This run uses the ASAP7 PDK with modified .lib files. The gates' delay, capacitance and power values were changed, so the results differ from those of the original ASAP7. The other PDK files (.lef, .gds, wire RC) are unchanged.

## config.mk

```make
export PLATFORM = asap7
export DESIGN_NAME = huff_job_arbiter
export DESIGN_NICKNAME = d
export VERILOG_FILES = /design/src/rtl/huff_pkg.sv /design/src/rtl/rr_arbiter.sv /design/src/rtl/huff_job_arbiter.sv
export SDC_FILE = /design/constraint.sdc
export NUM_CORES = 1
export LEC_CHECK = 0
export ABC_AREA = 1
export BUFFER_PORTS_ARGS = -buffer_cell BUFx2_ASAP7_75t_R
export CAP_MARGIN = 20
export CORE_MARGIN = 1.2
export CORE_UTILIZATION = 40
export CORNER = WC
export CTS_BUF_LIST = BUFx4_ASAP7_75t_R
export CTS_CLUSTER_SIZE = 16
export DETAILED_ROUTE_END_ITERATION = 16
export PLACE_DENSITY = 0.65
export SYNTH_ARGS = -nofsm -noshare
export SYNTH_HDL_FRONTEND = slang
export SYNTH_SLANG_ARGS = --single-unit
export WC_NLDM_LIB_FILES = /design/modified/asap7sc7p5t_AO_RVT_SS_nldm_211120.lib /design/modified/asap7sc7p5t_INVBUF_RVT_SS_nldm_220122.lib /design/modified/asap7sc7p5t_OA_RVT_SS_nldm_211120.lib /design/modified/asap7sc7p5t_SIMPLE_RVT_SS_nldm_211120.lib /design/modified/asap7sc7p5t_SEQ_RVT_SS_nldm_220123.lib
```

## constraint.sdc

```tcl
# times in ps, capacitances in fF
create_clock -name clk -period 890 [get_ports clk]
set_input_delay 178 -clock clk [delete_from_list [all_inputs] [get_ports clk]]
set_output_delay 178 -clock clk [all_outputs]
set_load 5 [all_outputs]
```

## src/rtl/huff_pkg.sv

```systemverilog
// ----------------------------------------------------------------------------
// huff_pkg
// Shared constants and types for the Huffman encoder and its job arbiter.
//   MAX_CHAR_COUNT : characters per job (must match the encoder build)
//   BIT_WIDTH      : width of one character
//   FREQ_W         : width of one frequency
//   arb_state_t    : job arbiter FSM states
//   huff_job_t     : one job as handed to the encoder (characters + freqs)
// ----------------------------------------------------------------------------
package huff_pkg;

    localparam int MAX_CHAR_COUNT = 3;
    localparam int BIT_WIDTH      = 8;
    localparam int FREQ_W         = 3;

    typedef enum logic [1:0] {
        IDLE = 2'd0,
        KICK = 2'd1,
        RUN  = 2'd2,
        RESP = 2'd3
    } arb_state_t;

    typedef struct packed {
        logic [MAX_CHAR_COUNT-1:0][BIT_WIDTH-1:0] data;
        logic [MAX_CHAR_COUNT-1:0][FREQ_W-1:0]    freq;
    } huff_job_t;

endpackage

```

## src/rtl/rr_arbiter.sv

```systemverilog
// ----------------------------------------------------------------------------
// rr_arbiter
// Combinational round-robin pick: the first asserted request at or after the
// pointer, wrapping past NUM_REQ-1 back to 0.
//   req_i       : request vector
//   ptr_i       : highest-priority index for this pick (0..NUM_REQ-1)
//   gnt_o       : one-hot grant (zero when no request)
//   gnt_idx_o   : index of the granted request
//   gnt_valid_o : at least one request is asserted
// ----------------------------------------------------------------------------
module rr_arbiter #(
    parameter int NUM_REQ = 4,
    parameter int ID_W    = 2
) (
    input  logic [NUM_REQ-1:0] req_i,
    input  logic [ID_W-1:0]    ptr_i,
    output logic [NUM_REQ-1:0] gnt_o,
    output logic [ID_W-1:0]    gnt_idx_o,
    output logic               gnt_valid_o
);

    int          idx;
    logic [ID_W-1:0] idx_w;

    always_comb begin
        gnt_o       = '0;
        gnt_idx_o   = '0;
        gnt_valid_o = 1'b0;
        idx         = 0;
        idx_w       = '0;
        for (int i = 0; i < NUM_REQ; i++) begin
            idx = int'(ptr_i) + i;
            if (idx >= NUM_REQ) begin
                idx = idx - NUM_REQ;
            end
            idx_w = ID_W'(idx);
            if (!gnt_valid_o && req_i[idx_w]) begin
                gnt_valid_o = 1'b1;
                gnt_idx_o   = idx_w;
                gnt_o       = NUM_REQ'(1) << idx_w;
            end
        end
    end

endmodule

```

## src/rtl/huff_job_arbiter.sv

```systemverilog
// ----------------------------------------------------------------------------
// huff_job_arbiter
// Shares one Huffman encoder between NUM_REQ requesters. Jobs are accepted
// round-robin, loaded into the encoder, run with a timeout, and the captured
// encodings are returned tagged with the requester id. One job in flight.
//
// Ports
//   clk, reset               : clock, async active-high reset
//   req_valid / req_ready    : per-requester job handshake (ready one-hot)
//   req_data / req_freq      : per-requester characters and frequencies
//   resp_valid / resp_ready  : response handshake
//   resp_id                  : requester owning the response
//   resp_value / resp_mask   : captured encodings and valid-bit masks
//   resp_error               : job timed out (value/mask forced to zero)
//   enc_reset                : encoder synchronous reset
//   enc_data_in/enc_freq_in  : job presented to the encoder
//   enc_value/enc_mask/enc_done : encoder results
//
// state | meaning
// ------+-----------------------------------------------------------------
// IDLE  | encoder parked in reset, waiting for any req_valid to grant
// KICK  | job latched, encoder held in reset one more cycle to sample it
// RUN   | encoder running, timer counting, waiting for a genuine done
// RESP  | response presented, encoder parked, waiting for resp_ready
// ----------------------------------------------------------------------------
module huff_job_arbiter #(
    parameter int NUM_REQ        = 4,
    parameter int MAX_CHAR_COUNT = huff_pkg::MAX_CHAR_COUNT,
    parameter int TIMEOUT_CYC    = 32,
    parameter int ID_W           = 2
) (
    input  logic                                                         clk,
    input  logic                                                         reset,
    input  logic [NUM_REQ-1:0]                                           req_valid,
    output logic [NUM_REQ-1:0]                                           req_ready,
    input  logic [NUM_REQ-1:0][MAX_CHAR_COUNT-1:0][huff_pkg::BIT_WIDTH-1:0] req_data,
    input  logic [NUM_REQ-1:0][MAX_CHAR_COUNT-1:0][huff_pkg::FREQ_W-1:0]    req_freq,
    output logic                                                         resp_valid,
    input  logic                                                         resp_ready,
    output logic [ID_W-1:0]                                              resp_id,
    output logic [MAX_CHAR_COUNT-1:0][MAX_CHAR_COUNT-1:0]                resp_value,
    output logic [MAX_CHAR_COUNT-1:0][MAX_CHAR_COUNT-1:0]                resp_mask,
    output logic                                                         resp_error,
    output logic                                                         enc_reset,
    output logic [MAX_CHAR_COUNT-1:0][huff_pkg::BIT_WIDTH-1:0]           enc_data_in,
    output logic [MAX_CHAR_COUNT-1:0][huff_pkg::FREQ_W-1:0]              enc_freq_in,
    input  logic [MAX_CHAR_COUNT-1:0][MAX_CHAR_COUNT-1:0]                enc_value,
    input  logic [MAX_CHAR_COUNT-1:0][MAX_CHAR_COUNT-1:0]                enc_mask,
    input  logic                                                         enc_done
);

    import huff_pkg::*;

    localparam int TMR_W = (TIMEOUT_CYC > 1) ? $clog2(TIMEOUT_CYC) : 1;
    localparam logic [TMR_W-1:0] TMR_LAST = TMR_W'(TIMEOUT_CYC - 1);

    arb_state_t state_q;
    huff_job_t  job_q;
    logic [ID_W-1:0]  ptr_q;
    logic [ID_W-1:0]  ptr_d;
    logic [TMR_W-1:0] timer_q;
    logic             resp_valid_q;
    logic [ID_W-1:0]  resp_id_q;
    logic [MAX_CHAR_COUNT-1:0][MAX_CHAR_COUNT-1:0] resp_value_q;
    logic [MAX_CHAR_COUNT-1:0][MAX_CHAR_COUNT-1:0] resp_mask_q;
    logic             resp_error_q;
    logic             enc_reset_q;

    logic [NUM_REQ-1:0] gnt;
    logic [ID_W-1:0]    gnt_idx;
    logic               gnt_valid;

    rr_arbiter #(
        .NUM_REQ (NUM_REQ),
        .ID_W    (ID_W)
    ) u_rr_arbiter (
        .req_i       (req_valid),
        .ptr_i       (ptr_q),
        .gnt_o       (gnt),
        .gnt_idx_o   (gnt_idx),
        .gnt_valid_o (gnt_valid)
    );

    assign ptr_d = (gnt_idx == ID_W'(NUM_REQ - 1)) ? '0 : gnt_idx + ID_W'(1);

    // The grant must be combinational so the requester sees ready in the
    // same cycle its data is latched; it is held off while reset is asserted.
    assign req_ready = (state_q == IDLE && !reset) ? gnt : '0;

    always_ff @(posedge clk or posedge reset) begin
        if (reset) begin
            state_q      <= IDLE;
            job_q        <= '0;
            ptr_q        <= '0;
            timer_q      <= '0;
            resp_valid_q <= 1'b0;
            resp_id_q    <= '0;
            resp_value_q <= '0;
            resp_mask_q  <= '0;
            resp_error_q <= 1'b0;
            enc_reset_q  <= 1'b1;
        end else begin
            case (state_q)
                IDLE: begin
                    enc_reset_q <= 1'b1;
                    if (gnt_valid) begin
                        job_q.data <= req_data[gnt_idx];
                        job_q.freq <= req_freq[gnt_idx];
                        resp_id_q  <= gnt_idx;
                        ptr_q      <= ptr_d;
                        timer_q    <= '0;
                        state_q    <= KICK;
                    end
                end
                KICK: begin
                    // enc_reset was high through this cycle, so the encoder
                    // samples reset with the new job already on its inputs.
                    enc_reset_q <= 1'b0;
                    state_q     <= RUN;
                end
                RUN: begin
                    // timer_q == 0 marks the first RUN cycle, where enc_done
                    // still reflects the previous job.
                    if (timer_q != '0 && enc_done) begin
                        resp_value_q <= enc_value;
                        resp_mask_q  <= enc_mask;
                        resp_error_q <= 1'b0;
                        resp_valid_q <= 1'b1;
                        enc_reset_q  <= 1'b1;
                        state_q      <= RESP;
                    end else if (timer_q == TMR_LAST) begin
                        resp_value_q <= '0;
                        resp_mask_q  <= '0;
                        resp_error_q <= 1'b1;
                        resp_valid_q <= 1'b1;
                        enc_reset_q  <= 1'b1;
                        state_q      <= RESP;
                    end else begin
                        timer_q <= timer_q + TMR_W'(1);
                    end
                end
                RESP: begin
                    enc_reset_q <= 1'b1;
                    if (resp_ready) begin
                        resp_valid_q <= 1'b0;
                        timer_q      <= '0;
                        state_q      <= IDLE;
                    end
                end
                default: begin
                    state_q <= IDLE;
                end
            endcase
        end
    end

    assign resp_valid  = resp_valid_q;
    assign resp_id     = resp_id_q;
    assign resp_value  = resp_value_q;
    assign resp_mask   = resp_mask_q;
    assign resp_error  = resp_error_q;
    assign enc_reset   = enc_reset_q;
    assign enc_data_in = job_q.data;
    assign enc_freq_in = job_q.freq;

endmodule
```

## asap7_excerpts/config.mk

```make
# From asap7/config.mk (excerpt)
# The design's config.mk overrides what is set with ?=.
export DONT_USE_CELLS          = *x1p*_ASAP7* *xp*_ASAP7*
export DONT_USE_CELLS          += SDF* ICG*
export PLACE_DENSITY ?= 0.60
export MIN_ROUTING_LAYER       ?= M2
export MIN_CLK_ROUTING_LAYER   ?= M4
export MAX_ROUTING_LAYER       ?= M7
```

## asap7_excerpts/tech.lef

```lef
# From asap7/lef/asap7_tech_1x_201209.lef (excerpt)
LAYER M1
  TYPE ROUTING ;
  DIRECTION VERTICAL ;
  PITCH 0.036 ;
  WIDTH 0.018 ;
END M1
LAYER M2
  TYPE ROUTING ;
  DIRECTION HORIZONTAL ;
  WIDTH 0.018 ;
  PITCH 0.045 0.036 ;
END M2
LAYER M3
  TYPE ROUTING ;
  DIRECTION VERTICAL ;
  PITCH 0.036 ;
  WIDTH 0.018 ;
END M3
LAYER M4
  TYPE ROUTING ;
  DIRECTION HORIZONTAL ;
  PITCH 0.048 ;
  WIDTH 0.024 ;
END M4
LAYER M5
  TYPE ROUTING ;
  DIRECTION VERTICAL ;
  PITCH 0.048 ;
  WIDTH 0.024 ;
END M5
LAYER M6
  TYPE ROUTING ;
  DIRECTION HORIZONTAL ;
  PITCH 0.064 ;
  WIDTH 0.032 ;
END M6
LAYER M7
  TYPE ROUTING ;
  DIRECTION VERTICAL ;
  PITCH 0.064 ;
  WIDTH 0.032 ;
  TYPE ROUTING ;
  DIRECTION VERTICAL ;
END M7
# From asap7/lef/asap7sc7p5t_28_R_1x_220121a.lef (excerpt)
SITE asap7sc7p5t
  CLASS CORE ;
  SIZE 0.054 BY 0.270 ;
END asap7sc7p5t
```

## asap7_excerpts/setRC.tcl

```tcl
# From asap7/setRC.tcl (excerpt)
# Resistance in kohm and capacitance in fF, per um of wire. Final timing uses extracted values instead.
set_layer_rc -layer M2 -resistance 4.62311E-02 -capacitance 1.84542E-01
set_layer_rc -layer M3 -resistance 3.63251E-02 -capacitance 1.53955E-01
set_layer_rc -layer M4 -resistance 2.03083E-02 -capacitance 1.89434E-01
set_layer_rc -layer M5 -resistance 1.93005E-02 -capacitance 1.71593E-01
set_layer_rc -layer M6 -resistance 1.18619E-02 -capacitance 1.76146E-01
set_layer_rc -layer M7 -resistance 1.25311E-02 -capacitance 1.47030E-01
set_wire_rc -signal -resistance 3.23151E-02 -capacitance 1.73323E-01
set_wire_rc -clock -resistance 5.13971E-02 -capacitance 1.44549E-01
```

## asap7_excerpts/modified/cells.lib

```liberty
/* modified .lib (not the original values) */
/* An excerpt, not the whole library; the values are the modified ones that the flow read. Cells:
   for some kinds of gate, the type with the most instances after synthesis of the first run. Some
   cells of the worst setup path after layout of the first run are included. Delay tables are given
   for some arcs of that path, cut to the rows and columns near its slews and loads. Of an arc's
   conditions, only those that set its delay on the path are kept. Further tables are examples, with
   their first few index points only. Units and nominal conditions, the same in each file, are given
   once. Other cells, attributes and tables are omitted. */
/* /design/modified/asap7sc7p5t_AO_RVT_SS_nldm_211120.lib (modified) */
library (asap7sc7p5t_AO_RVT_SS_nldm_211120) {
  delay_model : table_lookup;
  capacitive_load_unit (1,ff);
  leakage_power_unit : "1pW";
  time_unit : "1ps";
  voltage_unit : "1V";
  nom_voltage : 0.63;
  lu_table_template (delay_template_7x7_x1) {
    variable_1 : input_net_transition;
    variable_2 : total_output_net_capacitance;
  }
  power_lut_template (power_template_7x7_x1) {
    variable_1 : input_transition_time;
    variable_2 : total_output_net_capacitance;
  }
  cell (AOI21x1_ASAP7_75t_R) {
    area : 0.11664;
    leakage_power () {
      value : 886.297;
    }
    pin (Y) {
      direction : output;
      function : "(!A1 * !B) + (!A2 * !B)";
      timing () {
        related_pin : "B";
        timing_sense : negative_unate;
        timing_type : combinational;
        when : "(A1 * !A2)";
        cell_rise (delay_template_7x7_x1) {
          index_1 ("20, 40, 80");
          index_2 ("1.44, 2.88");
          values ( \
            "20.5616, 28.4804", \
            "25.8035, 33.8182", \
            "32.8916, 43.5158" \
          );
        }
      }
      internal_power () {
        related_pin : "B";
        when : "(!A1 * !A2)";
        rise_power (power_template_7x7_x1) {
          index_1 ("5, 10");
          index_2 ("0.36, 0.72, 1.44");
          values ( \
            "0.234763, 0.237638, 0.240434", \
            "0.230717, 0.232241, 0.236198" \
          );
        }
      }
    }
    pin (A1) {
      direction : input;
      capacitance : 0.916211;
      rise_capacitance : 0.908521;
      fall_capacitance : 0.916211;
    }
    pin (A2) {
      direction : input;
      capacitance : 0.787963;
      rise_capacitance : 0.787963;
      fall_capacitance : 0.785962;
    }
    pin (B) {
      direction : input;
      capacitance : 0.949051;
      rise_capacitance : 0.949051;
      fall_capacitance : 0.947174;
    }
  }
}
/* /design/modified/asap7sc7p5t_INVBUF_RVT_SS_nldm_220122.lib (modified) */
library (asap7sc7p5t_INVBUF_RVT_SS_nldm_211120) {
  lu_table_template (delay_template_7x7_x1) {
    variable_1 : input_net_transition;
    variable_2 : total_output_net_capacitance;
  }
  power_lut_template (power_template_7x7_x1) {
    variable_1 : input_transition_time;
    variable_2 : total_output_net_capacitance;
  }
  cell (BUFx2_ASAP7_75t_R) {
    area : 0.0729;
    leakage_power () {
      value : 1697.31;
    }
    pin (Y) {
      direction : output;
      function : "A";
    }
    pin (A) {
      direction : input;
      capacitance : 0.53689;
      rise_capacitance : 0.53689;
      fall_capacitance : 0.536757;
    }
  }
  cell (BUFx6f_ASAP7_75t_R) {
    area : 0.1458;
    pin (Y) {
      direction : output;
      function : "A";
      timing () {
        related_pin : "A";
        timing_sense : positive_unate;
        timing_type : combinational;
        cell_rise (delay_template_7x7_x1) {
          index_1 ("20, 40");
          index_2 ("2.88, 5.76");
          values ( \
            "38.0918, 43.5759", \
            "47.7118, 53.1609" \
          );
        }
      }
    }
    pin (A) {
      direction : input;
      capacitance : 1.18639;
      rise_capacitance : 1.18639;
      fall_capacitance : 1.1851;
    }
  }
  cell (INVx1_ASAP7_75t_R) {
    area : 0.04374;
    leakage_power () {
      value : 572.798;
    }
    pin (Y) {
      direction : output;
      function : "!A";
      timing () {
        related_pin : "A";
        timing_sense : negative_unate;
        timing_type : combinational;
        cell_fall (delay_template_7x7_x1) {
          index_1 ("40, 80");
          index_2 ("0.72, 1.44, 2.88");
          values ( \
            "19.2203, 25.1808, 34.1589", \
            "25.9203, 34.5127, 47.1097" \
          );
        }
      }
      internal_power () {
        related_pin : "A";
        rise_power (power_template_7x7_x1) {
          index_1 ("5, 10, 20");
          index_2 ("0.72, 1.44, 2.88");
          values ( \
            "0.105466, 0.107094, 0.108252", \
            "0.102451, 0.104772, 0.106136", \
            "0.0989968, 0.100601, 0.102311" \
          );
        }
      }
    }
    pin (A) {
      direction : input;
      capacitance : 0.572978;
      rise_capacitance : 0.572978;
      fall_capacitance : 0.572331;
    }
  }
}
/* /design/modified/asap7sc7p5t_OA_RVT_SS_nldm_211120.lib (modified) */
library (asap7sc7p5t_OA_RVT_SS_nldm_211120) {
  lu_table_template (delay_template_7x7_x1) {
    variable_1 : input_net_transition;
    variable_2 : total_output_net_capacitance;
  }
  cell (OAI21x1_ASAP7_75t_R) {
    area : 0.11664;
    leakage_power () {
      value : 1011.88;
    }
    pin (Y) {
      direction : output;
      function : "(!A1 * !A2) + (!B)";
      timing () {
        related_pin : "A1";
        timing_sense : negative_unate;
        timing_type : combinational;
        cell_rise (delay_template_7x7_x1) {
          index_1 ("5, 10, 20");
          index_2 ("0.72, 1.44, 2.88");
          values ( \
            "19.6457, 25.7248, 37.6962", \
            "21.4798, 27.53, 39.5875", \
            "25.4129, 31.4783, 43.5579" \
          );
        }
      }
    }
    pin (A1) {
      direction : input;
      capacitance : 0.822592;
      rise_capacitance : 0.822592;
      fall_capacitance : 0.814784;
    }
    pin (A2) {
      direction : input;
      capacitance : 0.699494;
      rise_capacitance : 0.699494;
      fall_capacitance : 0.697999;
    }
    pin (B) {
      direction : input;
      capacitance : 0.934048;
      rise_capacitance : 0.933312;
      fall_capacitance : 0.934048;
    }
  }
}
/* /design/modified/asap7sc7p5t_SIMPLE_RVT_SS_nldm_211120.lib (modified) */
library (asap7sc7p5t_SIMPLE_RVT_SS_nldm_211120) {
  lu_table_template (delay_template_7x7_x1) {
    variable_1 : input_net_transition;
    variable_2 : total_output_net_capacitance;
  }
  cell (AND2x2_ASAP7_75t_R) {
    area : 0.08748;
    leakage_power () {
      value : 1084.06;
    }
    pin (Y) {
      direction : output;
      function : "(A * B)";
      timing () {
        related_pin : "B";
        timing_sense : positive_unate;
        timing_type : combinational;
        cell_fall (delay_template_7x7_x1) {
          index_1 ("10, 20, 40, 80");
          index_2 ("1.44, 2.88, 5.76");
          values ( \
            "27.7227, 32.0497, 39.373", \
            "31.0119, 35.3366, 42.6767", \
            "37.637, 41.8825, 49.1393", \
            "47.8871, 52.5225, 60.0755" \
          );
        }
      }
    }
    pin (A) {
      direction : input;
      capacitance : 0.402746;
      rise_capacitance : 0.402746;
      fall_capacitance : 0.393439;
    }
    pin (B) {
      direction : input;
      capacitance : 0.441349;
      rise_capacitance : 0.440899;
      fall_capacitance : 0.441349;
    }
  }
  cell (NAND2x1_ASAP7_75t_R) {
    area : 0.08748;
    leakage_power () {
      value : 652.736;
    }
    pin (Y) {
      direction : output;
      function : "(!A) + (!B)";
    }
    pin (A) {
      direction : input;
      capacitance : 0.82316;
      rise_capacitance : 0.82316;
      fall_capacitance : 0.794254;
    }
    pin (B) {
      direction : input;
      capacitance : 0.822755;
      rise_capacitance : 0.822673;
      fall_capacitance : 0.822755;
    }
  }
  cell (NAND2x2_ASAP7_75t_R) {
    area : 0.1458;
    pin (Y) {
      direction : output;
      function : "(!A) + (!B)";
      timing () {
        related_pin : "A";
        timing_sense : negative_unate;
        timing_type : combinational;
        cell_rise (delay_template_7x7_x1) {
          index_1 ("20, 40");
          index_2 ("2.88, 5.76, 11.52");
          values ( \
            "22.4491, 30.9035, 47.7424", \
            "29.1865, 37.8327, 54.5842" \
          );
        }
      }
    }
    pin (A) {
      direction : input;
      capacitance : 1.59419;
      rise_capacitance : 1.59419;
      fall_capacitance : 1.53999;
    }
    pin (B) {
      direction : input;
      capacitance : 1.70075;
      rise_capacitance : 1.70075;
      fall_capacitance : 1.69869;
    }
  }
  cell (NOR2x1_ASAP7_75t_R) {
    area : 0.08748;
    leakage_power () {
      value : 1203.75;
    }
    pin (Y) {
      direction : output;
      function : "(!A * !B)";
      timing () {
        related_pin : "A";
        timing_sense : negative_unate;
        timing_type : combinational;
        cell_rise (delay_template_7x7_x1) {
          index_1 ("5, 10, 20");
          index_2 ("0.72, 1.44");
          values ( \
            "18.9648, 25.2889", \
            "21.1844, 27.5555", \
            "25.027, 31.4456" \
          );
        }
      }
    }
    pin (A) {
      direction : input;
      capacitance : 0.714556;
      rise_capacitance : 0.69395;
      fall_capacitance : 0.714556;
    }
    pin (B) {
      direction : input;
      capacitance : 0.726297;
      rise_capacitance : 0.726297;
      fall_capacitance : 0.724988;
    }
  }
  cell (OR3x1_ASAP7_75t_R) {
    area : 0.08748;
    leakage_power () {
      value : 552.8;
    }
    pin (Y) {
      direction : output;
      function : "(A) + (B) + (C)";
      timing () {
        related_pin : "A";
        timing_sense : positive_unate;
        timing_type : combinational;
        cell_rise (delay_template_7x7_x1) {
          index_1 ("5, 10");
          index_2 ("0.72, 1.44");
          values ( \
            "22.5234, 28.2294", \
            "24.5653, 30.2994" \
          );
        }
      }
    }
    pin (A) {
      direction : input;
      capacitance : 0.422868;
      rise_capacitance : 0.422868;
      fall_capacitance : 0.422298;
    }
    pin (B) {
      direction : input;
      capacitance : 0.393395;
      rise_capacitance : 0.388318;
      fall_capacitance : 0.393395;
    }
    pin (C) {
      direction : input;
      capacitance : 0.393796;
      rise_capacitance : 0.386917;
      fall_capacitance : 0.393796;
    }
  }
  cell (TIEHIx1_ASAP7_75t_R) {
    area : 0.04374;
    leakage_power () {
      value : 0.688397;
    }
    pin (H) {
      direction : output;
      function : "1";
    }
  }
  cell (XOR2x2_ASAP7_75t_R) {
    area : 0.16038;
    leakage_power () {
      value : 1876.17;
    }
    pin (Y) {
      direction : output;
      function : "(A * !B) + (!A * B)";
      timing () {
        related_pin : "A";
        timing_sense : positive_unate;
        timing_type : combinational;
        when : "!B";
        cell_rise (delay_template_7x7_x1) {
          index_1 ("5, 10");
          index_2 ("1.44, 2.88, 5.76");
          values ( \
            "38.552, 45.6777, 57.9553", \
            "40.2519, 47.3624, 59.6313" \
          );
        }
      }
    }
    pin (A) {
      direction : input;
      capacitance : 0.872673;
      rise_capacitance : 0.807012;
      fall_capacitance : 0.872673;
    }
    pin (B) {
      direction : input;
      capacitance : 0.928191;
      rise_capacitance : 0.928191;
      fall_capacitance : 0.919947;
    }
  }
}
/* /design/modified/asap7sc7p5t_SEQ_RVT_SS_nldm_220123.lib (modified) */
library (asap7sc7p5t_SEQ_RVT_SS_nldm_220123) {
  lu_table_template (delay_template_7x7) {
    variable_1 : input_net_transition;
    variable_2 : total_output_net_capacitance;
  }
  power_lut_template (passive_power_template_7x1) {
    variable_1 : input_transition_time;
  }
  cell (DFFASRHQNx1_ASAP7_75t_R) {
    area : 0.37908;
    leakage_power () {
      value : 3443.78;
    }
    pin (QN) {
      direction : output;
      function : "IQN";
      timing () {
        related_pin : "CLK";
        timing_sense : non_unate;
        timing_type : rising_edge;
        cell_fall (delay_template_7x7) {
          index_1 ("40, 80");
          index_2 ("0.72, 1.44, 2.88, 5.76");
          values ( \
            "120.62, 132.774, 151.251, 177.941", \
            "134.94, 147.142, 165.62, 192.338" \
          );
        }
      }
    }
    pin (CLK) {
      direction : input;
      capacitance : 0.386244;
      rise_capacitance : 0.386244;
      fall_capacitance : 0.385722;
      internal_power () {
        when : "(!D * !RESETN * !SETN * !QN)";
        rise_power (passive_power_template_7x1) {
          index_1 ("5, 10");
          values ( \
            "0.278071, 0.276012" \
          );
        }
      }
    }
    pin (D) {
      direction : input;
      capacitance : 0.469752;
      rise_capacitance : 0.469752;
      fall_capacitance : 0.464307;
    }
    pin (RESETN) {
      direction : input;
      capacitance : 0.626582;
      rise_capacitance : 0.626582;
      fall_capacitance : 0.623949;
    }
    pin (SETN) {
      direction : input;
      capacitance : 0.913505;
      rise_capacitance : 0.913505;
      fall_capacitance : 0.913051;
    }
    ff (IQN,IQNN) {
      clear : "!SETN";
      clocked_on : "CLK";
      next_state : "!D";
      preset : "!RESETN";
    }
  }
}
```

The following results are with the modified .lib, not the original.
======== After elaboration in Yosys (flattened, before gate mapping) ========
Cells that the tools add are included.
operators by class
  reduce and logical (&&, ||, !) cells .... 20
  order comparisons ....................... 9
  mux-type cells .......................... 49
  shifts and indexed selects .............. 4
  $add $sub $neg .......................... 9
  eq/ne operators ......................... 10
operators with widths
  cell                   number
  $bmux W24 S2           1
  $mux W9                4
  $mux W2                13
  $mux W24               1
  $mux W4                5
  $mux W5                4
  $bmux W9 S2            1
  $shl A1 B2 Y4 const A  4
  $lt A2 B3 Y1 const B   5
  $pmux W5 S3            1
  $mux W1                12
  $ge A3 B3 Y1 const B   3
  $bmux W1 S2            4
  $ne A2 B2 Y1 const B   4
  $pmux W2 S4            1
  $sub A2 B1 Y2 const B  4
  $add A2 B2 Y3 const B  2
  $eq A2 B2 Y1 const B   3
  $reduce_and A3 Y1      2
  $add A5 B1 Y5 const B  1
  $eq A5 B5 Y1 const B   1
  $logic_and A1 B1 Y1    5
  $reduce_and A5 Y1      1
  $reduce_bool A5 Y1     1
  13 further kinds       18
word-level totals
  register bits ........................... 65
  bits of input ports ..................... 158
  output and inout bits ................... 60
  word-level logic and storage cells ...... 120

======== Depth between registers and ports, before layout ========
Gate-level depths: netlist of the first run.
  depth in word-level cells ............... 16
  gate-level depth with buffers ........... 14
  depth with buffers taken out ............ 12

======== Modules after synthesis ========
From an unflattened synthesis of the first run, not the netlist that was laid out.
second synthesis, totals
  cells, all modules ...................... 552
  area, all modules ....................... 71.238 um^2
modules (own cells, without submodules)
  module            seq. area each (um^2)  cells an instance  area each (um^2)  times used
  huff_job_arbiter  24.640                 469                62.475            1
  rr_arbiter        0.000                  83                 8.763             1

======== Least setup slack after synthesis of the first run ========
OpenSTA, ideal clock, no wires.
  path type ............................... input to output
  from .................................... in reset
  to ...................................... out req_ready[1]
  path buffers ............................ 0
  cell stages on the path ................. 4
  path slack .............................. 72.1 ps
  data arrival time ....................... 639.9 ps
  required time ........................... 712.0 ps
  cells stage by stage .................... INVx1 NAND2x1 OR3x1 INVx1
between the ends
  word-level cells in the longest chain between the ends .. 3
RTL lines
  element                     line                    text
  start, declared             huff_job_arbiter.sv:33  input logic reset,
  $logic_not A1 Y1 (no line)  -
  $logic_and A1 B1 Y1         huff_job_arbiter.sv:88  assign req_ready = (state_q == IDLE && !reset) ? gnt : '0;
  $mux W4                     huff_job_arbiter.sv:88
  end, declared               huff_job_arbiter.sv:35  output logic [NUM_REQ-1:0] req_ready,
No other way between the ends.

======== Worst setup path after layout of the first run ========
  from .................................... reg ptr_q[0]
  to ...................................... out req_ready[3]
between the ends
  word-level cells in the longest chain between the ends .. 15
  elaborated cells between the ends (all ways) .. 41
  those cells by class .................... add/sub: 7; order compare: 4; shift: 4; mux: 20; reduce/logical: 6
RTL lines
  element                                                                 line                     text
  start, declared                                                         huff_job_arbiter.sv:59   logic [ID_W-1:0] ptr_q;
  start signal, assigned                                                  huff_job_arbiter.sv:110  ptr_q <= ptr_d;
  parallel branches: the longest is 13 deep, another holds $add A2 B1 Y3  -
  $mux W4 *                                                               rr_arbiter.sv:37         if (!gnt_valid_o && req_i[idx_w]) begin
  $mux W4 *                                                               huff_job_arbiter.sv:88
Mark *: on every way between the ends. The select of a mux whose other input is x is not followed.

======== Cells and area after synthesis of the first run, for the excerpt's cell types ========
cells by type
  library cell      number  area (um^2)
  INVx1             182     7.961
  AOI21x1           153     17.846
  DFFASRHQNx1       65      24.640
  NAND2x1           64      5.599
  NOR2x1            36      3.149
  AND2x2            25      2.187
  BUFx2             19      1.385
  OAI21x1           13      1.516
  BUFx6f            5       0.729
  NAND2x2           5       0.729
  OR3x1             5       0.437
  XOR2x2            2       0.321
  TIEHIx1           1       0.044
  other types (15)  80      10.119
  all cells         655     76.662

======== Worst setup path after layout of the first run, arc by arc ========
Extracted parasitics: loads include the wires, and delays are computed at the effective capacitance, not at the whole load.
start of the path
  path type ............................... register to output
  launch clock arrival .................... 142.4 ps
arc by arc
  library cell  pins     transitions  wire delay to the input (ps)  input transition (ps)  fanout  load (fF)  cell delay (ps)  output arrival (ps)
  DFFASRHQNx1   CLK->QN  rise->fall   0.0                           49.0                   2       1.87       141.5            283.9
  BUFx6f        A->Y     fall->fall   0.1                           65.2                   5       6.35       67.4             351.4
  INVx5         A->Y     fall->rise   0.5                           29.2                   7       7.44       24.3             376.1
  NAND2x1       B->Y     rise->fall   0.4                           31.3                   2       1.44       18.3             394.8
  AND2x2        B->Y     fall->fall   0.1                           20.4                   1       0.88       29.5             424.3
  NAND2x1       B->Y     fall->rise   0.1                           11.6                   3       2.86       25.8             450.1
  INVx1         A->Y     rise->fall   0.3                           46.6                   1       0.98       22.6             473.0
  AOI21x1       B->Y     fall->rise   0.0                           23.0                   2       2.09       24.8             497.9
  NAND3x1       A->Y     rise->fall   0.2                           35.4                   2       2.51       24.1             522.2
  NAND2x2       A->Y     fall->rise   0.4                           31.4                   8       5.07       32.5             555.1
  AND2x2        B->Y     rise->rise   0.8                           44.5                   2       1.20       36.1             592.0
  AND3x1        A->Y     rise->rise   0.1                           16.2                   1       1.74       39.7             631.8
  BUFx6f        A->Y     rise->rise   0.3                           34.5                   1       5.24       49.4             681.4
end of the path
  data arrival time ....................... 681.9 ps
  required time ........................... 712.0 ps
  path slack .............................. 30.1 ps

The following results are with the modified .lib, not the original.
==> impl_metrics.toml, run 1 <==
[outcome]
status = "finished, final reports clean"

[global_routing]
grt_busiest_layer = "M2"
gr-usage-m3 = 0.159
grt_pass1_vias = 5984
grt_pass1_wl_microns = 3080
gr-total-overflow = 0
grt_start_max_net_pins = 44
grt_usage = 0.0917
m2_usage = 0.211
use_m4 = 0.0347

[sta]
worst_pin_slew_ps = 253
whs_ps = 52.0
rsz0062_at_grt = "false"
period_minus_slack_ps = 860
setup_viol = 0
slew_headroom = 0.209
drv_slew = 0
fmax_mhz = 1160
fin_crit_sh = 0.966
hold_viol = 0
tns_ps = 0
skew_ps = 11.9

[yosys]
netlist-cell-type-count = 28
ys_seq_area_frac = 0.321
synthAdderAreaFrac = 0
yosys.area_share.simple = 0.176
synth_xor_xnor_area_share = 0.00418
yosysTopAreaCell = "DFFASRHQNx1"
synthCells = 655
yosys_warnings = 1
synth_comb_area_leader = "compound AO/OA/AOI/OAI gates"
synthTopCellsByArea = "DFFASRHQNx1, AOI21x1, INVx1"
netlist_area_sq_um = 76.7
synth_area_per_cell_sq_um = 0.117
ys_seq_elements = 65
netlist.area_leader.share = 0.321
synth-compound-area-share = 0.347

[clocking]
cts_root_buf = "BUFx4"
cts_tree = "built"
clock_sinks = 65
clk_latency_ps = 145
cts_buffers = 9
cts.htree.levels = 3
clk_pin_slew_ps = 53
cts_max_path_buffers = 2
holdBufCountCts = 0

[critical_path]
max_stage_delay_ps = 142
slowest_stage = "DFFASRHQNx1"
crit_path_max_fanout = 8
startpoint_type = "flop"
required_ps = 712
path_class = "reg2out"
cp.arrival_ps = 682
path_cells = "BUFx6f -> INVx5 -> NAND2x1 -> AND2x2 -> NAND2x1 -> INVx1 -> AOI21x1 -> NAND3x1 -> NAND2x2 -> AND2x2 -> AND3x1 -> BUFx6f"
worst_setup_path_end_kind = "primary output"

[cells_and_area]
num_antenna_cells = 0
nets = 1090
syn_to_final_growth_pct = 28.4
fin_area_sq_um = 98.4
layout-drive-gt1-share = 0.319

[drt]
ant_nets = 0
wl_microns = 1950
drcViolationCount = 0
vias = 6273
avgViaCountPerCell = 6.05
drt_iter0_markers = 82
drt-wirelength-per-cell_microns = 1.88
first_pass_iters = 2

[power]
p_seq_frac = 0.221
p_per_area_nw_per_um2 = 7640
intPower_w = 0.000387
clockPowerShare = 0.057
sw_frac_of_total = 0.485
combPwrFrac = 0.722
p_switching_w = 0.000365
peakVddDrop_v = 0.00384
p_leak_nw = 647

[place]
numPortBuffers = 217
place_hpwl_microns = 1540
place_area_sq_um = 95.7
gp_congestion = 0.551

[floorplanning]
die-area_sq_um = 264
initial_core_util = 0.412
fp.dieH_microns = 16.2
core_sq_um = 186
ios = 218
die_x_microns = 16.2
num_rows = 50

[worst_hold_path]
hold_path.class = "in2reg"

[job]
max_cap_violations = 0
[final timing paths]
kind                              start              end  slack [ps]  depth (start not counted)
max in group asynchronous         reset       state_q[0]         595                          3
setup / recovery               ptr_q[0]     req_ready[3]          30                         12
setup reg to reg               ptr_q[0]   enc_data_in[8]         125                         13
hold / removal             req_data[90]  enc_data_in[18]          52                          3
min in group asynchronous         reset    resp_value[3]          64                          2
hold reg to reg              resp_error       resp_error         102                          1
[kinds of logic after synthesis]
logic type | Yosys count
compound gates | 217
simple gates | 147
other cells | 1
flops | 65
buf+inv | 223
xor+xnor | 2
[worst max-delay path: cells and delay by family, from the launching register on]
| kind | cells | cell delay [ps] |
|---|---|---|
| AOI/OAI and AO/OA | 1 | 25 |
| buffers and inverters | 4 | 164 |
| DFF | 1 | 142 |
| and+or+nand+nor | 7 | 206 |
[sequential cells by signal, indices dropped and copies added, names as in the netlist]
signal	count
enc_data_in	24
enc_freq_in	9
enc_reset	1
ptr_q	2
resp_error	1
resp_id	2
resp_mask	9
resp_valid	1
resp_value	9
state_q	2
timer_q	5
[metrics by stage]
stage / power [W] / utilization / worst slack [ps] / std cells
after floorplan: 0.000624 / - / 72.1 / 719
after global placement: 0.000703 / 0.515 / 104 / 1010
after detailed placement: 0.000705 / 0.515 / 100 / 1010
after CTS: 0.000752 / 0.526 / 4.96 / 1031
after global routing: 0.000790 / 0.530 / 0.847 / 1037
final: 0.000752 / 0.530 / 30.1 / 1037
[layout make-up]
class                      instances  area [sq um]
clock inverter                     6         0.496
tap                              100          2.92
inverter                         187          8.37
timing repair buffer             238          17.7
tie                               65          2.84
sequential                        65          24.6
clock buffer                      10          1.02
fill                            1127          87.5
multi-input combinational        366          40.5
[cell usage in the layout, fill, tap and decap left out, types with 2 or more instances in the layout]
| master | synthesis | routed |
|---|---|---|
| TIEHIx1 | 1 | 65 |
| NAND2x1 | 64 | 62 |
| BUFx3 | 6 | 3 |
| INVx4 | 0 | 4 |
| AOI21x1 | 153 | 153 |
| BUFx2 | 19 | 230 |
| AND2x2 | 25 | 25 |
| OR2x2 | 2 | 2 |
| AO21x1 | 8 | 8 |
| DFFASRHQNx1 | 65 | 65 |
| AOI211x1 | 21 | 21 |
| INVx3 | 0 | 2 |
| AO22x1 | 18 | 18 |
| BUFx5 | 1 | 2 |
| OAI21x1 | 13 | 13 |
| OA21x2 | 2 | 2 |
| BUFx6f | 5 | 3 |
| NAND2x2 | 5 | 7 |
| NOR2x1 | 36 | 36 |
| AND3x1 | 5 | 5 |
| OR3x1 | 5 | 5 |
| XOR2x2 | 2 | 2 |
| BUFx4 | 0 | 10 |
| INVx1 | 182 | 181 |
| INVx2 | 4 | 4 |
| NAND3x1 | 4 | 4 |
[power groups by stage]
stage	Clock [W]	Combinational (W)	Sequential [W]
2_1_floorplan	0	0.000455	0.000169
3_3_place_gp	0	0.000532	0.000171
3_5_place_dp	0	0.000534	0.000172
4_1_cts	0.0000436	0.000542	0.000167
5_1_grt	0.0000463	0.000575	0.000168
6_report	0.0000425	0.000543	0.000166
[Yosys cell counts]
master       count
INVx1          182
AOI21x1        153
DFFASRHQNx1     65
NAND2x1         64
NOR2x1          36
AND2x2          25
AOI211x1        21
BUFx2           19
AO22x1          18
OAI21x1         13
AO21x1           8
BUFx3            6
AND3x1           5
BUFx4f           5
BUFx6f           5
NAND2x2          5
OR3x1            5
INVx2            4
NAND3x1          4
OA21x2           2
OR2x2            2
XOR2x2           2
AND4x1           1
AO32x1           1
BUFx5            1
INVx5            1
OA22x2           1
TIEHIx1          1
[routing by layer]
metal / vias up / wire length [microns]
M7: - / 0
M6: 0 / 0
M5: 0 / 164
M4: 136 / 221
M3: 395 / 820
M2: 3234 / 744
M1: 2508 / -
[what timing repair did]
action                                  in CTS  in global routing
cloned                                       0                  0
resized for setup                            1                  7
setup buffers                                5                  6
pin swaps                                    0                  2
endpoints found under the setup margin       3                  3
Note: power is estimated with default switching activity, not from simulation.
==> run 2: changes to the inputs <==
--- a/config.mk
+++ b/config.mk
@@ -10,10 +10,10 @@
 export CAP_MARGIN = 20
 export CORE_MARGIN = 1.2
-export CORE_UTILIZATION = 40
+export CORE_UTILIZATION = 45
 export CORNER = WC
 export CTS_BUF_LIST = BUFx4_ASAP7_75t_R
 export CTS_CLUSTER_SIZE = 16
 export DETAILED_ROUTE_END_ITERATION = 16
-export PLACE_DENSITY = 0.65
+export PLACE_DENSITY = 0.72
 export SYNTH_ARGS = -nofsm -noshare
 export SYNTH_HDL_FRONTEND = slang
==> constraint.sdc (replaced) <==
# times in ps, capacitances in fF
create_clock -name clk -period 890 [get_ports clk]
set_input_delay 44.5 -clock clk [delete_from_list [all_inputs] [get_ports clk]]
set_output_delay 44.5 -clock clk [all_outputs]
set_load 5 [all_outputs]
The following results are with the modified .lib, not the original.
==> run 2 against run 1 <==
Net effect: non-clock buffer count rose by 238; total power is 12% higher; core utilization increased by 17 points; via count increased by 19%; critical endpoint unchanged; largest power group unchanged.
==> impl_metrics.toml, run 2 (synthesized netlist as in run 1, its figures left out) <==
[outcome]
status = "finished, final reports clean"

[cells_and_area]
final_cell_mix = "BUFx2, INVx1, AOI21x1, DFFASRHQNx1, TIEHIx1"
final_common_cell = "BUFx2"
layout-drive-gt1-share = 0.455
stdcell_count = 1269
nets = 1328
largest_reg_flops = 24
syn_to_final_growth_pct = 50.6
fin_area_sq_um = 115
num_antenna_cells = 0

[place]
place_area_sq_um = 95.5
numPortBuffers = 217
gp_congestion = 0.557
place_ws_ps = 96.4
place_hpwl_microns = 1500
dp_cells = 1004

[drt]
ant_nets = 0
wl_microns = 2180
drt-wirelength-per-cell_microns = 1.72
drt_iter0_markers = 106
first_pass_iters = 4
avgViaCountPerCell = 5.88
drcViolationCount = 0
vias = 7462

[sta]
drv_slew = 0
worst_pin_slew_ps = 238
slew_headroom = 0.258
fin_crit_sh = 0.963
fmax_mhz = 1170
skew_ps = 11.6
rsz0062_at_grt = "false"
tns_ps = 0
setup_viol = 0
setup_ws_ps = 32.8
period_minus_slack_ps = 857
hold_viol = 0

[critical_path]
cp.arrival_ps = 813
reg2reg_from = "ptr_q[0]"
ff2ff_path_depth = 13
rrSetupSlack_ps = 63
required_ps = 846
startpoint_type = "flop"
crit_path_max_fanout = 22
r2r-end = "enc_data_in[4]"
worst_setup_path_end_kind = "primary output"
path_class = "reg2out"

[global_routing]
grt_usage = 0.109
gr-total-overflow = 0
grt_start_max_net_pins = 47
grt_pass1_wl_microns = 3430
grt_pass1_vias = 7230

[clocking]
clk_latency_ps = 145
clock_sinks = 65
cts_buffers = 9
cts.htree.levels = 3
cts_tree = "built"
clk_pin_slew_ps = 54
cts_max_path_buffers = 2
cts_root_buf = "BUFx4"

[worst_hold_path]
hold_depth = 7
hold_path.class = "in2reg"
min_to = "enc_freq_in[7]"
hold_start = "req_freq[25]"

[floorplanning]
die-area_sq_um = 239
core_sq_um = 164
initial_core_util = 0.466
ios = 218
fp.dieH_microns = 15.5
num_rows = 47
die_x_microns = 15.5

[power]
p_leak_nw = 857
total_power_w = 0.000840
p_per_area_nw_per_um2 = 7280
peakVddDrop_v = 0.00308

[job]
max_cap_violations = 0
-- run 2: power by group --
part / leakage, nW / total [W] / switching, W / internal (W)
clock network: 21.4 / 0.0000437 / 0.0000270 / 0.0000167
logic: 697 / 0.000629 / 0.000352 / 0.000276
registers: 138 / 0.000167 / 0.0000117 / 0.000155
total: 857 / 0.000840 / 0.000391 / 0.000448
-- run 2: cell type report --
class                           instances  area, sq um
Tie cell                               65         2.84
Clock buffer                            9        0.919
Tap cell                               94         2.74
Timing Repair Buffer                  476         34.9
Multi-Input combinational cell        366         40.4
Inverter                              187         8.35
Clock inverter                          7        0.612
Sequential cell                        65         24.6
Fill cell                             846         49.0
-- run 2: how the worst max path moves through the flow --
stage	slack [ps]	from	to	cells after the start
6_report	33	ptr_q[0]	req_ready[3]	11
3_3_place_gp	105	ptr_q[0]	req_ready[3]	11
3_5_place_dp	96	ptr_q[0]	req_ready[3]	11
2_1_floorplan	280	ptr_q[1]	req_ready[2]	11
5_1_grt	0.8	ptr_q[0]	req_ready[3]	11
4_1_cts	6	ptr_q[0]	req_ready[3]	12
-- run 2: stage by stage --
stage	util	hold WS, ps
floorplan	-	45.4
global placement	0.581	82.9
detailed placement	0.581	83.3
CTS	0.683	-20.9
global route	0.702	9.32
finish	0.702	14.2
-- run 2: routing by layer --
| metal | GRT usage | vias to the layer above | routed length, microns |
|---|---|---|---|
| M7 | 0 | - | 0 |
| M6 | 0 | 0 | 0 |
| M5 | 0.0534 | 0 | 167 |
| M4 | 0.0328 | 152 | 202 |
| M3 | 0.217 | 476 | 1060 |
| M2 | 0.230 | 3850 | 750 |
| M1 | - | 2984 | - |
-- run 2: what timing repair did --
| item | 4_1_cts | 5_1_grt |
|---|---|---|
| setup endpoints to repair | 1 | 1 |
| hold buffers | 206 | 41 |
| gates resized for setup | 1 | 3 |
| pin swaps | 0 | 0 |
| cloned | 0 | 0 |
| setup buffers | 2 | 0 |
| endpoints found under the hold margin | 97 | 22 |
-- run 2: worst max-delay path, cell delays in order, from the launching register on --
cell,delay (ps)
DFFASRHQNx1,143
BUFx6f,68
NAND2x1,37
NAND2x2,26
INVx2,23
NAND2x1,23
AOI21x1,36
AOI21x1,29
NAND2x2,82
AND2x4,84
AND3x1,47
BUFx2,64
==> run 3: changes to the inputs <==
CORE_MARGIN = 1   (was 1.2)
PLACE_DENSITY = 0.73   (was 0.72)
SYNTH_HIERARCHICAL = 1   (was not set)
SYNTH_MINIMUM_KEEP_SIZE = 0   (was not set)
The following results are with the modified .lib, not the original.
==> run 3 against run 2 <==
Net effect: first-iteration DRC count is 2.8% higher; wire length decreased by 7.8%; sequential share of layout area increased by 1.7 points; final cell count decreased by 12%; total power down 1.6%; worst setup slack gained 16 ps; global-route usage rose by 0.45 points; die area is 11% lower; sequential power is 4% higher; via count is 6.7% lower; critical endpoint is now enc_data_in[14]; highest routed layer unchanged.
==> impl_metrics.toml, run 3 <==
[outcome]
status = "finished, final reports clean"

[cells_and_area]
nets = 1183
n_fill_cell = 757
num_antenna_cells = 0
ff_latch_area_sq_um = 24.6
multi_input_area_sq_um = 39.2
layout-drive-gt1-share = 0.524
largest_reg_flops = 24
final_cell_mix = "BUFx2, INVx1, DFFASRHQNx1, TIEHIx1, NAND2x1"
final_util = 0.687
final_common_cell = "BUFx2"
syn_to_final_growth_pct = 50.1

[sta]
tns_ps = 0
setup_viol = 0
skew_ps = 10.9
hold_viol = 0
drv_slew = 0
fin_crit_sh = 0.946
fmax_mhz = 1190
slew_headroom = 0.280
period_minus_slack_ps = 842
worst_pin_slew_ps = 230
rsz0062_at_grt = "false"

[drt]
vias = 6960
wl_microns = 2010
ant_nets = 0
drt-wirelength-per-cell_microns = 1.79
drcViolationCount = 0
first_pass_iters = 3
drt_iter0_markers = 109
avgViaCountPerCell = 6.21

[yosys]
ys_seq_elements = 65
ys_seq_area_frac = 0.346
synth_xor_xnor_area_share = 0
synthTopCellsByArea = "DFFASRHQNx1, OAI21x1, AOI21x1"
yosys.area_share.simple = 0.207
netlist_area_sq_um = 71.2
synth_comb_area_leader = "compound AO/OA/AOI/OAI gates"
synth-compound-area-share = 0.344
ys_top_cells_by_count = "INVx1, DFFASRHQNx1, NAND2x1, OAI21x1, AOI21x1"
async_reset_ff_frac = 1.00
synthCells = 552
yosys_warnings = 33
netlist-cell-type-count = 27
synthAdderAreaFrac = 0
netlist.area_leader.share = 0.346
yosysTopAreaCell = "DFFASRHQNx1"
ys.flop_type = "DFFASRHQNx1"
synth_area_per_cell_sq_um = 0.129
yosysMostFrequentCell = "INVx1"

[critical_path]
required_ps = 999
cp_top_family = "buffers and inverters"
crit_path_start = "ptr_q[0]"
path_class = "reg2reg"
r2r-end = "enc_data_in[14]"
reg2reg_from = "ptr_q[0]"
rrSetupSlack_ps = 48
max_stage_delay_ps = 131
path_cells = "INVx2 -> INVx8 -> NAND2x1 -> NAND2x1 -> INVx1 -> NAND2x1 -> AOI21x1 -> NAND2x1 -> AOI22x1 -> BUFx3 -> OA21x2 -> OAI21x1 -> BUFx2 -> AOI22x1 -> BUFx2"
startpoint_type = "flop"
worst_setup_path_end_kind = "flop"
crit_path_max_fanout = 44
ff2ff_path_depth = 15
path_common_cell = "NAND2x1"
cp.arrival_ps = 950
cp.depth = 15
slowest_stage = "DFFASRHQNx1"
worstSetupEndpoint = "enc_data_in[14]"
cp_num_buf_inv = 6

[floorplanning]
ios = 218
core_sq_um = 156
die-area_sq_um = 213
initial_core_util = 0.458
die_x_microns = 14.6
fp.dieH_microns = 14.6
num_rows = 46

[power]
total_power_w = 0.000826
intPower_w = 0.000470
sw_frac_of_total = 0.430
p_leak_nw = 796
p_per_area_nw_per_um2 = 7730
clockPowerShare = 0.047
peakVddDrop_v = 0.00285
combPwrFrac = 0.743
p_seq_frac = 0.210
p_switching_w = 0.000356

[place]
place_hpwl_microns = 1390
numPortBuffers = 217
gp_congestion = 0.564

[clocking]
clock_sinks = 65
cts.htree.levels = 3
cts_buffers = 9
clk_latency_ps = 142
cts_root_buf = "BUFx4"
cts_tree = "built"
cts_max_path_buffers = 2
clk_pin_slew_ps = 50

[global_routing]
grt_start_max_net_pins = 47
grt_usage = 0.114
gr-total-overflow = 0
grt_pass1_wl_microns = 3150
grt_pass1_vias = 6871

[job]
max_cap_violations = 0

[worst_hold_path]
hold_path.class = "in2reg"
run 3: cell count changes in the layout (fill, tap and decap cells not counted), sizes merged, moves of 20 or more:
cell    previous run  this run
AO21               8        39
BUF              485       442
INV              194        99
AOI211            21         1
AOI22              0        34
AOI21            153        49
OA21               2        34
NOR2              36         3
OAI21             13        58
run 3: stage by stage:
| step | hold WS, ps | cells | setup slack (ps) | cell area (sq um) |
|---|---|---|---|---|
| after detailed placement | 90.7 | 900 | 111 | 90.6 |
| after global placement | 89.5 | 899 | 131 | 90.5 |
| final | 10.7 | 1121 | 48.3 | 107 |
| after CTS | -12.6 | 1099 | 12.3 | 105 |
| after floorplan | 48.9 | 616 | 196 | 74.0 |
| after global routing | 1.92 | 1121 | 13.6 | 107 |
run 3: worst min path at each step:
| stage | from | to | slack [ps] | cells after the start |
|---|---|---|---|---|
| final | enc_done | resp_valid | 11 | 6 |
| after global routing | req_data[89] | enc_data_in[17] | 2 | 6 |
| after CTS | req_data[54] | enc_data_in[6] | -13 | 5 |
| after detailed placement | enc_value[5] | resp_value[5] | 91 | 3 |
| after global placement | enc_value[2] | resp_value[2] | 89 | 3 |
| after floorplan | enc_mask[0] | resp_mask[0] | 49 | 2 |
run 3: layout make-up:
type | count | share of cell area
clock buffers | 9 | 0.00859
clock inverters | 6 | 0.00382
inverters | 93 | 0.0402
multi-input cells | 358 | 0.367
flip-flops and latches | 65 | 0.230
well taps | 92 | 0.0251
tie cells | 65 | 0.0266
repair buffers | 433 | 0.298
run 3: metal layers:
layer / vias up / wire length (microns) / GRT usage
M1: 2690 / - / -
M2: 3668 / 655 / 0.230
M3: 477 / 1000 / 0.240
M4: 125 / 221 / 0.0396
M5: 0 / 127 / 0.0444
M6: 0 / 0 / 0
M7: - / 0 / 0
run 3: worst register-to-register path, stage delays in order, from the launching register on:
cell	delay, ps
DFFASRHQNx1	131
INVx2	67
INVx8	33
NAND2x1	23
NAND2x1	24
INVx1	22
NAND2x1	18
AOI21x1	52
NAND2x1	24
AOI22x1	33
BUFx3	121
OA21x2	108
OAI21x1	24
BUFx2	57
AOI22x1	19
BUFx2	51
run 3: timing repair:
action                                 in CTS  in global routing
gates resized for setup                     0                  1
setup buffers                               0                  0
hold buffers                              184                 22
endpoints found under the hold margin      96                 22
setup endpoints to repair                   0                 21
run 3: cells by family (layout without fill, tap and decap cells):
family / after synthesis / after routing
AND/OR/NAND/NOR: 143 / 143
buffers and inverters: 128 / 541
AO/OA/AOI/OAI: 215 / 215
other: 1 / 65
flip-flops: 65 / 65
run 3: power groups by stage:
| stage | logic (W) | clock network, W | registers, W |
|---|---|---|---|
| 2_1_floorplan | 0.000469 | 0 | 0.000172 |
| 5_1_grt | 0.000642 | 0.0000419 | 0.000175 |
| 3_5_place_dp | 0.000539 | 0 | 0.000176 |
| 4_1_cts | 0.000609 | 0.0000393 | 0.000173 |
| 6_report | 0.000614 | 0.0000388 | 0.000174 |
| 3_3_place_gp | 0.000533 | 0 | 0.000175 |
